$ cat src/rtl/mem_access_ctrl_if.sv
// Data-memory bus between the memory-stage controller (master) and data memory (slave).
// Handshake: master raises req with we/addr/wdata stable and holds them until it drops req;
// slave signals completion by asserting ack for one cycle, with rdata valid in that cycle.
interface mem_access_ctrl_if;
    logic        req;
    logic        we;
    logic [15:0] addr;
    logic [15:0] wdata;
    logic        ack;
    logic [15:0] rdata;

    modport master (output req, we, addr, wdata, input ack, rdata);
    modport slave  (input req, we, addr, wdata, output ack, rdata);
endinterface

$ cat src/rtl/mem_access_ctrl.sv
// Memory-stage controller: issues load/store transactions to data memory, stalls upstream
// while they are outstanding, and forwards ALU results to write-back with one cycle latency.
module mem_access_ctrl #(
    parameter int unsigned TIMEOUT_CYCLES = 16
) (
    input  logic                     clk,
    input  logic                     rst,
    input  logic [15:0]              alu_result,
    input  logic [15:0]              rdata2,
    input  logic                     mem_wen,
    input  logic                     mem_ren,
    input  logic                     mem_to_reg,
    input  logic                     reg_wen,
    input  logic [3:0]               reg_waddr,
    mem_access_ctrl_if.master        dmem,
    output logic                     stall,
    output logic                     wb_valid,
    output logic [15:0]              wb_data,
    output logic                     wb_reg_wen,
    output logic [3:0]               wb_reg_waddr,
    output logic                     err,
    output logic [1:0]               fsm_state
);
    typedef enum logic [1:0] {
        IDLE   = 2'd0,
        ACCESS = 2'd1,
        DONE   = 2'd2
    } state_t;

    localparam logic [7:0] TIMEOUT_LAST = 8'(TIMEOUT_CYCLES - 1);

    state_t      state_q, state_d;
    logic [7:0]  cnt_q, cnt_d;
    logic        lat_m2r_q, lat_m2r_d;
    logic        lat_wen_q, lat_wen_d;
    logic [3:0]  lat_waddr_q, lat_waddr_d;
    logic        req_d, we_d;
    logic [15:0] addr_d, wdata_d;
    logic        wb_valid_d, wb_reg_wen_d, err_d;
    logic [15:0] wb_data_d;
    logic [3:0]  wb_reg_waddr_d;
    logic        mem_op;
    logic        timeout;

    assign mem_op    = mem_ren | mem_wen;
    // Counter is compared before it increments, so it never passes TIMEOUT_LAST.
    assign timeout   = !dmem.ack && (cnt_q == TIMEOUT_LAST);
    assign fsm_state = state_q;

    always_ff @(posedge clk) begin
        if (rst) state_q <= IDLE;
        else     state_q <= state_d;
    end

    always_comb begin
        state_d        = state_q;
        stall          = 1'b0;
        cnt_d          = cnt_q;
        lat_m2r_d      = lat_m2r_q;
        lat_wen_d      = lat_wen_q;
        lat_waddr_d    = lat_waddr_q;
        req_d          = dmem.req;
        we_d           = dmem.we;
        addr_d         = dmem.addr;
        wdata_d        = dmem.wdata;
        wb_valid_d     = 1'b0;
        wb_data_d      = wb_data;
        wb_reg_wen_d   = 1'b0;
        wb_reg_waddr_d = wb_reg_waddr;
        err_d          = 1'b0;
        case (state_q)
            IDLE: begin
                if (mem_op) begin
                    stall       = 1'b1;
                    state_d     = ACCESS;
                    req_d       = 1'b1;
                    we_d        = mem_wen;
                    addr_d      = alu_result;
                    wdata_d     = rdata2;
                    lat_m2r_d   = mem_to_reg;
                    lat_wen_d   = reg_wen;
                    lat_waddr_d = reg_waddr;
                    cnt_d       = 8'd0;
                end else begin
                    wb_valid_d     = 1'b1;
                    wb_data_d      = alu_result;
                    wb_reg_wen_d   = reg_wen;
                    wb_reg_waddr_d = reg_waddr;
                end
            end
            ACCESS: begin
                stall = 1'b1;
                if (dmem.ack) begin
                    state_d        = DONE;
                    req_d          = 1'b0;
                    wb_valid_d     = 1'b1;
                    wb_data_d      = lat_m2r_q ? dmem.rdata : dmem.addr;
                    wb_reg_wen_d   = lat_wen_q;
                    wb_reg_waddr_d = lat_waddr_q;
                end else if (timeout) begin
                    state_d        = DONE;
                    req_d          = 1'b0;
                    wb_valid_d     = 1'b1;
                    wb_data_d      = 16'h0000;
                    wb_reg_waddr_d = lat_waddr_q;
                    err_d          = 1'b1;
                end else begin
                    cnt_d = cnt_q + 8'd1;
                end
            end
            // EXE/MEM still holds the finished op here; releasing stall lets it advance.
            DONE: state_d = IDLE;
            default: state_d = IDLE;
        endcase
    end

    always_ff @(posedge clk) begin
        if (rst) begin
            cnt_q        <= 8'd0;
            lat_m2r_q    <= 1'b0;
            lat_wen_q    <= 1'b0;
            lat_waddr_q  <= 4'd0;
            dmem.req     <= 1'b0;
            dmem.we      <= 1'b0;
            dmem.addr    <= 16'h0000;
            dmem.wdata   <= 16'h0000;
            wb_valid     <= 1'b0;
            wb_data      <= 16'h0000;
            wb_reg_wen   <= 1'b0;
            wb_reg_waddr <= 4'd0;
            err          <= 1'b0;
        end else begin
            cnt_q        <= cnt_d;
            lat_m2r_q    <= lat_m2r_d;
            lat_wen_q    <= lat_wen_d;
            lat_waddr_q  <= lat_waddr_d;
            dmem.req     <= req_d;
            dmem.we      <= we_d;
            dmem.addr    <= addr_d;
            dmem.wdata   <= wdata_d;
            wb_valid     <= wb_valid_d;
            wb_data      <= wb_data_d;
            wb_reg_wen   <= wb_reg_wen_d;
            wb_reg_waddr <= wb_reg_waddr_d;
            err          <= err_d;
        end
    end
endmodule

$ cat src/flat_wrapper.sv
// flat-port wrapper written by rule: the top's interface ports become plain ports
module mem_access_ctrl_flat 
#(
    parameter int unsigned TIMEOUT_CYCLES = 16
)
  (clk, rst, alu_result, rdata2, mem_wen, mem_ren, mem_to_reg, reg_wen, reg_waddr, stall, wb_valid, wb_data, wb_reg_wen, wb_reg_waddr, err, fsm_state, dmem_req, dmem_we, dmem_addr, dmem_wdata, dmem_ack, dmem_rdata);
  mem_access_ctrl_if dmem_i ();
  input  logic clk;
  input  logic rst;
  input  logic [15:0] alu_result;
  input  logic [15:0] rdata2;
  input  logic mem_wen;
  input  logic mem_ren;
  input  logic mem_to_reg;
  input  logic reg_wen;
  input  logic [3:0] reg_waddr;
  output logic stall;
  output logic wb_valid;
  output logic [15:0] wb_data;
  output logic wb_reg_wen;
  output logic [3:0] wb_reg_waddr;
  output logic err;
  output logic [1:0] fsm_state;
  output wire logic [$bits(dmem_i.req)-1:0] dmem_req;
  output wire logic [$bits(dmem_i.we)-1:0] dmem_we;
  output wire logic [$bits(dmem_i.addr)-1:0] dmem_addr;
  output wire logic [$bits(dmem_i.wdata)-1:0] dmem_wdata;
  input wire logic [$bits(dmem_i.ack)-1:0] dmem_ack;
  input wire logic [$bits(dmem_i.rdata)-1:0] dmem_rdata;
  assign dmem_req = dmem_i.req;
  assign dmem_we = dmem_i.we;
  assign dmem_addr = dmem_i.addr;
  assign dmem_wdata = dmem_i.wdata;
  assign dmem_i.ack = dmem_ack;
  assign dmem_i.rdata = dmem_rdata;
  mem_access_ctrl #(.TIMEOUT_CYCLES(TIMEOUT_CYCLES)) u_core (.clk(clk), .rst(rst), .alu_result(alu_result), .rdata2(rdata2), .mem_wen(mem_wen), .mem_ren(mem_ren), .mem_to_reg(mem_to_reg), .reg_wen(reg_wen), .reg_waddr(reg_waddr), .dmem(dmem_i), .stall(stall), .wb_valid(wb_valid), .wb_data(wb_data), .wb_reg_wen(wb_reg_wen), .wb_reg_waddr(wb_reg_waddr), .err(err), .fsm_state(fsm_state));
endmodule
$ cat config.mk
export PLATFORM = ihp-sg13g2
export DESIGN_NAME = mem_access_ctrl_flat
export DESIGN_NICKNAME = d
export VERILOG_FILES = /design/src/rtl/mem_access_ctrl_if.sv /design/src/rtl/mem_access_ctrl.sv /design/src/flat_wrapper.sv
export SDC_FILE = /design/constraint.sdc
export NUM_CORES = 1
export LEC_CHECK = 0
export ABC_AREA = 1
export BUFFER_PORTS_ARGS = -buffer_cell sg13g2_buf_2
export CAP_MARGIN = 20
export CORE_UTILIZATION = 50
export DETAILED_ROUTE_END_ITERATION = 7
export PLACE_DENSITY = 0.88
export SYNTH_ARGS = -nofsm -noshare
export SYNTH_HDL_FRONTEND = slang
export SYNTH_SLANG_ARGS = --single-unit
$ cat constraint.sdc
create_clock -name clk -period 2.73 [get_ports clk]
set_clock_uncertainty 0.2 [all_clocks]
set_input_delay 0.1365 -clock clk [delete_from_list [all_inputs] [get_ports clk]]
set_output_delay 0.1365 -clock clk [all_outputs]
set_load 0.05 [all_outputs]
==> impl_metrics.tcl, run 1 <==
set metrics [dict create \
    maxSlewViolCount 0 \
    hpwl_um 11990 \
    synth_top_cell_area_share_pct 54.57 \
    first_pass_iters 4 \
    min_period_ns 1.686 \
    antenna_found_initial 0 \
    yosys-top-cells-count "nand2_1, dfrbpq_1, o21ai_1" \
    cellInternalPower_mw 2.192 \
    finalSetupTns_ns 0 \
    cp_slowest_cell "dfrbpq_1" \
    use_metal4_pct 1.485 \
    p_sw_share_pct 23.83 \
    cp_num_cells 7 \
    ant_nets 0 \
    clockBufferDepth 2 \
    nets 769 \
    drv_cap 0 \
    p_seq_share_pct 55.6 \
    synth_cells 439 \
    dr_wl_metal4_um 1347 \
    synth_area_leaders "dfrbpq_1, nand2_1, o21ai_1" \
    crit_path_max_incr_delay_ns 0.24 \
    crit_type "flip-flop to flip-flop" \
    grt_busiest_layer "Metal2" \
    switchingPower_mw 0.6859 \
    root_buffer "buf_4" \
    grt_pass1_wl_um 26270 \
    via_per_inst 5.463 \
    fp-row-count 29 \
    metal2_usage_pct 29.90 \
    cts.sinks 73 \
    die-area_sq_um 22350 \
    synth-xor-area-share_pct 0 \
    portBuffers 118 \
    ys_warn_count 1 \
    numCtsBuffers 17 \
    cp-start-kind "flip-flop" \
    synth-compound-area-share_pct 17.49 \
    hold_path_depth 6 \
    synthSimpleGateAreaFrac_pct 19.66 \
    grt_max_degree 17 \
    synth_comb_area_leader "simple AND/OR/NAND/NOR gates" \
    pwr-share-comb_pct 18.4 \
    drv_fanout 1 \
    outcome "complete, but fails checks" \
    taps 0 \
    wl_metal2_um 9806 \
    drive_gt1_share_pct 20.28 \
    synth_top_cell_by_area "dfrbpq_1" \
    start_util_pct 52.55 \
    powerDensity_nw_per_um2 304.3 \
    worst_pin_slew_ns 0.2616 \
    cts_max_level 4 \
    clkTransAtPathRegs_ns 0.03 \
    wirelength_um 17220 \
    ys_ff_latch 73 \
    pwr-share-clk_pct 26.0 \
    io_pins 119 \
    worstSetupEndpointType "flip-flop" \
    holdWs_ns 0.01235 \
    worstPathMaxFanout 8 \
    synth.most_common_cell "nand2_1" \
    post_cts_resized 0 \
    hp-class "input pin to flip-flop" \
    period_share_pct 61.75 \
    rsz0062_at_grt "no" \
    power_leakage_nw 260.2 \
    crit_arrival_ns 1.69 \
    finalHoldViolations 0 \
    drtIter0Drc 295 \
    synth.mux.area_fraction_pct 0 \
    globalRouteTotalUtil_pct 10.62 \
    relSlewSlack_pct 89.57 \
    fmax_mhz 593.2 \
    grt-ovfl-total 0 \
    wl_metal3_um 6053 \
    area_growth_pct 44.35 \
    finalWeightedCongestion 0.5164 \
    core-area_sq_um 12470 \
    critPathRequiredTime_ns 2.73 \
    cts_tree "done" \
    syn_area_sq_um 6554 \
    die_h_um 149.5 \
    synthFlopType "dfrbpq_1" \
    fp.dieW_um 149.5 \
    path_buf_inv 3 \
    seq_area_frac_synth_pct 54.57 \
    reg2reg_depth 7 \
    drc 0 \
    path_cells "nor2_1, nand2_1, buf_1, buf_1, buf_1, o21ai_1, a21oi_1" \
    path_common_cell "buf_1" \
    ir_worst_vdd_mv 3.361 \
    finalSetupViolCount 0 \
    vias 3906 \
    clk_latency_ns 0.33 \
    violations "max-fanout violations" \
    use_metal3_pct 13.22 \
    syn_avg_cell_area_sq_um 14.93 \
    antenna_cells 0 \
    grt_pass1_vias 3836 \
    wl_per_cell_um 24.08 \
    synth_cell_types 21 \
    cp_top_family "buffers and inverters" \
]
path summary, 6_finish.rpt:
kind	to	slack (ns)	from
worst min register to register	u_core.dmem.wdata[6]$_SDFFE_PP0P_	0.09	u_core.dmem.wdata[6]$_SDFFE_PP0P_
worst max-delay path	u_core.dmem.addr[7]$_SDFFE_PP0P_	1.04	u_core.fsm_state[1]$_SDFFE_PP0P_
worst min-delay path	u_core.wb_data[14]$_SDFFE_PP0P_	0.01	dmem_rdata[14]
worst max register to register	u_core.dmem.addr[7]$_SDFFE_PP0P_	1.04	u_core.fsm_state[1]$_SDFFE_PP0P_
flip-flops by register name (all words and copies together) (netlist names):
register / count
u_core.dmem.addr: 16
u_core.dmem.wdata: 16
u_core.wb_data: 16
u_core.cnt_q: 8
u_core.lat_waddr_q: 4
u_core.wb_reg_waddr: 4
u_core.fsm_state: 2
u_core.dmem.req: 1
u_core.dmem.we: 1
u_core.err: 1
u_core.lat_m2r_q: 1
u_core.lat_wen_q: 1
u_core.wb_reg_wen: 1
u_core.wb_valid: 1
layer usage:
metal | share of wire (%) | up-vias
Metal4 | 7.8 | 2
Metal3 | 35 | 197
Metal5 | 0.052 | -
Metal1 | - | 1957
Metal2 | 57 | 1750
power groups by stage:
| stage | sequential [mW] | combinational, mW | clock (mW) |
|---|---|---|---|
| final | 1.60 | 0.530 | 0.747 |
| after global routing | 1.61 | 0.570 | 0.804 |
| after CTS | 1.60 | 0.518 | 0.756 |
| after detailed placement | 1.61 | 0.466 | 0 |
| after global placement | 1.61 | 0.454 | 0 |
| after floorplan | 1.74 | 0.186 | 0 |
cells in the final DEF, fill, tap and decap left out, types with 17 or more instances in the layout:
cell           netlist  routed
buf_1               20      35
buf_2                4     118
dlygate4sd3_1        0      54
tiehi                1      73
nand2_1             75      75
a22oi_1             17      17
a21oi_1             50      50
o21ai_1             56      56
nor2_1              54      54
inv_1               52      59
dfrbpq_1            73      73
repair_timing:
item,in CTS,in global routing
setup buffers,0,0
hold endpoints to repair,71,0
hold buffers,54,0
cells by family (layout without fill, tap and decap cells):
group / Yosys count / after routing
other: 1 / 73
flip-flops: 73 / 73
AND/OR/NAND/NOR: 163 / 163
AO/OA/AOI/OAI: 123 / 123
buffers and inverters: 79 / 283
stage by stage:
step	utilization (%)	std cells	power [mW]	area, sq um	worst slack (ns)
global placement	65.34	637	2.064	8148	1.214
floorplan	-	511	1.928	7076	1.365
detailed placement	65.34	637	2.079	8148	1.113
global route	75.86	715	2.983	9460	0.9538
finish	75.86	715	2.879	9460	1.044
CTS	75.86	715	2.873	9460	1.087
final cells by class:
cell class	instances	area (sq um)
fillers	534	3010
tie cells	73	529.8
repair buffers	207	2206
flip-flops and latches	73	3576
inverters	52	283.0
clock buffers	17	391.9
multi-input cells	286	2435
clock inverters	7	38.10
worst reg2reg max path, stage delays in order, from the launching register on:
cell	delay, ns
dfrbpq_1	0.24
nor2_1	0.12
nand2_1	0.20
buf_1	0.20
buf_1	0.18
buf_1	0.18
o21ai_1	0.17
a21oi_1	0.07
Note: power is estimated with default switching activity, not from simulation.
==> run 2, diff against run 1 <==
--- a/config.mk
+++ b/config.mk
@@ -8,9 +8,9 @@
 export ABC_AREA = 1
 export BUFFER_PORTS_ARGS = -buffer_cell sg13g2_buf_2
 export CAP_MARGIN = 20
-export CORE_UTILIZATION = 50
+export CORE_UTILIZATION = 47
 export DETAILED_ROUTE_END_ITERATION = 7
-export PLACE_DENSITY = 0.88
+export PLACE_DENSITY = 0.86
 export SYNTH_ARGS = -nofsm -noshare
 export SYNTH_HDL_FRONTEND = slang
 export SYNTH_SLANG_ARGS = --single-unit
==> constraint.sdc (replaced) <==
create_clock -name clk -period 1.5 [get_ports clk]
set_clock_uncertainty 0.2 [all_clocks]
set_input_delay 0.075 -clock clk [delete_from_list [all_inputs] [get_ports clk]]
set_output_delay 0.075 -clock clk [all_outputs]
set_load 0.05 [all_outputs]
==> impl_metrics.tcl, run 2 (synthesis gave the netlist of run 1 again) <==
set metrics [dict create \
    outcome "complete, but fails checks" \
    violations "max-fanout violations" \
    final_cells 736 \
    rsz0062_at_grt "no" \
    grt_max_degree 17 \
    wl_per_cell_um 22.96 \
    p_total_mw 5.261 \
    placedInstanceArea_sq_um 8295 \
    finalSetupViolCount 0 \
    relSlewSlack_pct 92.25 \
    cts_max_level 4 \
    layout_commonest_cell "buf_2" \
    clkTransAtPathRegs_ns 0.03 \
    grt_pass1_vias 3928 \
    worstSetupEndpointType "flip-flop" \
    r2r-start "u_core.fsm_state[0]$_SDFFE_PP0P_" \
    power_leakage_nw 306.1 \
    taps 0 \
    numCtsBuffers 17 \
    crit_path_start "u_core.fsm_state[0]$_SDFFE_PP0P_" \
    globalRouteTotalUtil_pct 9.892 \
    crit_type "flip-flop to flip-flop" \
    fin_area_sq_um 9707 \
    fin_ws_ns 0.09111 \
    antenna_found_initial 0 \
    drtIter0Drc 234 \
    die-area_sq_um 23440 \
    cp-start-kind "flip-flop" \
    nets 790 \
    area_growth_pct 48.12 \
    fp.dieW_um 153.1 \
    clk_latency_ns 0.33 \
    finalSetupTns_ns 0 \
    crit_arrival_ns 1.42 \
    min_period_ns 1.409 \
    first_pass_iters 4 \
    place_inst 652 \
    ant_nets 0 \
    fp-row-count 30 \
    drv_cap 0 \
    start_util_pct 49.14 \
    hp-class "flip-flop to flip-flop" \
    drv_fanout 1 \
    finalWeightedCongestion 0.5390 \
    dp_slack_ns 0.1100 \
    grt-ovfl-total 0 \
    finalHoldViolations 0 \
    period_share_pct 93.93 \
    powerDensity_nw_per_um2 542.0 \
    cts.sinks 73 \
    wirelength_um 16900 \
    vias 3867 \
    grt_pass1_wl_um 26180 \
    io_pins 119 \
    wl_metal3_um 6482 \
    via_per_inst 5.254 \
    clockBufferDepth 2 \
    antenna_cells 0 \
    mostFrequentLayoutCells "buf_2, nand2_1, dfrbpq_1, tiehi, dlygate4sd3_1" \
    hp-start "u_core.dmem.wdata[4]$_SDFFE_PP0P_" \
    die_h_um 153.1 \
    reg_top3 "u_core.dmem.addr: 16 flops, u_core.dmem.wdata: 16 flops, u_core.wb_data: 16 flops" \
    critPathRequiredTime_ns 1.52 \
    cts_tree "done" \
    drc 0 \
    worst_pin_slew_ns 0.1943 \
    worstPathMaxFanout 7 \
    dr_wl_metal4_um 727 \
    portBuffers 118 \
    ir_worst_vdd_mv 10.30 \
    drive_gt1_share_pct 20.65 \
    core-area_sq_um 13340 \
    wl_metal2_um 9688 \
    root_buffer "buf_4" \
    fmax_mhz 709.8 \
    hpwl_um 11940 \
    maxSlewViolCount 0 \
]
## run 2: routing by layer
metal,share of wire (%),GRT usage [%],up-vias
Metal4,4.3,0.2923,0
Metal5,0,0,-
Metal2,57,27.87,1749
Metal3,38,13.27,121
Metal1,-,-,1997
## run 2: worst max-delay path, stage by stage (launching register included)
cell	delay, ns
dfrbpq_1	0.19
inv_1	0.05
nor2_2	0.07
inv_2	0.09
nor2_2	0.13
a22oi_1	0.09
nor3_1	0.08
dlygate4sd3_1	0.38
## run 2: final timing paths
kind                                       end  slack (ns)  depth (start not counted)
min          u_core.dmem.wdata[4]$_SDFFE_PP0P_        0.09                          2
max reg2reg       u_core.wb_reg_wen$_SDFF_PP0_        0.09                          7
max               u_core.wb_reg_wen$_SDFF_PP0_        0.09                          7
min reg2reg  u_core.dmem.wdata[4]$_SDFFE_PP0P_        0.09                          2
## run 2: power breakdown
group          switching, mW  total [mW]  internal (mW)
Sequential            0.0636        2.91           2.85
Clock                  0.535        1.35          0.818
Combinational          0.643       0.997          0.354
## run 2: timing repair
item	4_1_cts	5_1_grt
endpoints found under the setup margin	0	5
hold buffers	59	0
setup buffers	0	1
resized for setup	0	3
endpoints found under the hold margin	72	0
## run 2: area by class of cell
cell class	instances	area, sq um
inverters	52	284.9
clock inverters	7	38.10
flip-flops and latches	73	3576
tie cells	73	529.8
clock buffers	17	391.9
repair buffers	228	2448
multi-input cells	286	2439
fillers	580	3629
## run 2: stage by stage
step	hold WS (ns)	utilization (%)
after floorplan	-0.06900	-
after global placement	0.06134	62.20
after detailed placement	0.07195	62.20
after CTS	0.08594	72.65
after global routing	0.09060	72.79
final	0.08717	72.79
==> run 3, diff against run 2 <==
==> constraint.sdc (replaced) <==
create_clock -name clk -period 1.5 [get_ports clk]
set_clock_uncertainty 0.2 [all_clocks]
set_input_delay 0.075 -clock clk [delete_from_list [all_inputs] [get_ports clk]]
set_output_delay 0.075 -clock clk [all_outputs]
set_load 0.1 [all_outputs]
==> impl_metrics.tcl, run 3 (synthesis gave the netlist of run 1 again) <==
set metrics [dict create \
    powerDensity_nw_per_um2 576.2 \
    cellInternalPower_mw 4.081 \
    violations "max-fanout violations" \
    cts_tree "done" \
    fp-row-count 30 \
    core-area_sq_um 13340 \
    finalSetupTns_ns 0 \
    rsz0062_at_grt "no" \
    p_total_mw 5.619 \
    globalRouteTotalUtil_pct 9.668 \
    critPathRequiredTime_ns 1.52 \
    root_buffer "buf_4" \
    start_util_pct 49.14 \
    taps 0 \
    holdWs_ns 0.08577 \
    clockBufferDepth 2 \
    nets 786 \
    portBuffers 118 \
    outcome "complete, but fails checks" \
    period_share_pct 91.89 \
    numCtsBuffers 17 \
    finalSetupViolCount 0 \
    fmax_mhz 725.5 \
    die_h_um 153.1 \
    maxSlewViolCount 0 \
    power_leakage_nw 296.5 \
    antenna_cells 0 \
    finalWeightedCongestion 0.5417 \
    clk_latency_ns 0.33 \
    io_pins 119 \
    worstSetupEndpointType "flip-flop" \
    first_pass_iters 4 \
    drive_gt1_share_pct 22.16 \
    cp-start-kind "input pin" \
    fp.dieW_um 153.1 \
    pwr-share-comb_pct 22.7 \
    dp_slack_ns 0.03486 \
    via_per_inst 5.266 \
    area_growth_pct 48.81 \
    reg_top3 "u_core.dmem.addr: 16 flops, u_core.dmem.wdata: 16 flops, u_core.wb_data: 16 flops" \
    mostFrequentLayoutCells "buf_2, nand2_1, tiehi, dfrbpq_1" \
    clkTransAtPathRegs_ns 0.03 \
    min_period_ns 1.378 \
    grt_pass1_wl_um 25730 \
    finalHoldViolations 0 \
    grt_pass1_vias 3738 \
    drtIter0Drc 343 \
    wirelength_um 16580 \
    wl_metal2_um 9348 \
    drv_fanout 1 \
    p_seq_share_pct 51.8 \
    fin_ws_ns 0.1217 \
    hp-class "flip-flop to flip-flop" \
    antenna_found_initial 0 \
    die-area_sq_um 23440 \
    drc 0 \
    ant_nets 0 \
    hpwl_um 11790 \
    drv_cap 0 \
    ir_worst_vdd_mv 13.31 \
    relSlewSlack_pct 90.66 \
    wl_metal3_um 6307 \
    cts.sinks 73 \
    layout_commonest_cell "buf_2" \
    pwr-share-clk_pct 25.5 \
    crit_arrival_ns 1.40 \
    dr_wl_metal4_um 910 \
    grt-ovfl-total 0 \
    switchingPower_mw 1.538 \
    crit_type "input pin to flip-flop" \
    grt_max_degree 17 \
    worstPathMaxFanout 8 \
    vias 3897 \
    cts_max_level 4 \
    p_sw_share_pct 27.36 \
    wl_per_cell_um 22.40 \
    worst_pin_slew_ns 0.2342 \
]
run 3: routing by layer:
| layer | track usage (%) | share of wire, % | up-vias |
|---|---|---|---|
| Metal3 | 12.93 | 38 | 150 |
| Metal1 | - | - | 1996 |
| Metal4 | 0.3703 | 5.5 | 2 |
| Metal2 | 27.21 | 56 | 1749 |
| Metal5 | 0 | 0.072 | - |
run 3: what timing repair did:
item,CTS,global route
setup endpoints to repair,2,20
hold endpoints to repair,73,0
hold buffers,58,0
setup buffers,0,3
pin swaps,0,1
gates resized for setup,1,10
run 3: final timing paths:
path | startpoint | to | slack [ns] | cells after the start
setup / recovery | dmem_ack | u_core.wb_data[3]$_SDFFE_PP0P_ | 0.12 | 13
hold reg to reg | u_core.dmem.wdata[8]$_SDFFE_PP0P_ | u_core.dmem.wdata[8]$_SDFFE_PP0P_ | 0.09 | 2
setup reg to reg | u_core.cnt_q[1]$_SDFFE_PP0P_ | u_core.wb_data[3]$_SDFFE_PP0P_ | 0.13 | 10
hold / removal | u_core.dmem.wdata[8]$_SDFFE_PP0P_ | u_core.dmem.wdata[8]$_SDFFE_PP0P_ | 0.09 | 2
run 3: critical path: stages:
cell,delay (ns)
dlygate4sd3_1,0.36
buf_2,0.08
inv_1,0.09
nand2_1,0.08
nor2b_1,0.07
nand2_2,0.08
nand2_2,0.05
nand2_2,0.10
nand2_2,0.11
buf_4,0.14
nand2_1,0.07
nand2_1,0.05
nor2_1,0.04
run 3: layout make-up:
cell class / count / area (sq um)
Clock buffer: 25 / 450.0
Clock inverter: 7 / 38.10
Fill cell: 618 / 3583
Inverter: 52 / 284.9
Multi-Input combinational cell: 286 / 2442
Sequential cell: 73 / 3580
Tie cell: 73 / 529.8
Timing Repair Buffer: 224 / 2428
run 3: per-stage QoR:
stage	utilization (%)	std cells	instance area, sq um
final	73.13	740	9752
after CTS	72.76	737	9703
after floorplan	-	511	7083
after global routing	73.13	740	9752
after detailed placement	61.99	647	8266
after global placement	61.99	647	8266
run 3: power groups by stage:
| stage | registers [mW] | logic (mW) | clock network (mW) |
|---|---|---|---|
| 6_report | 2.91 | 1.27 | 1.43 |
| 5_1_grt | 2.92 | 1.35 | 1.55 |
| 4_1_cts | 2.91 | 1.25 | 1.46 |
| 3_5_place_dp | 2.93 | 1.15 | 0 |
| 3_3_place_gp | 2.93 | 1.13 | 0 |
| 2_1_floorplan | 3.44 | 0.346 | 0 |
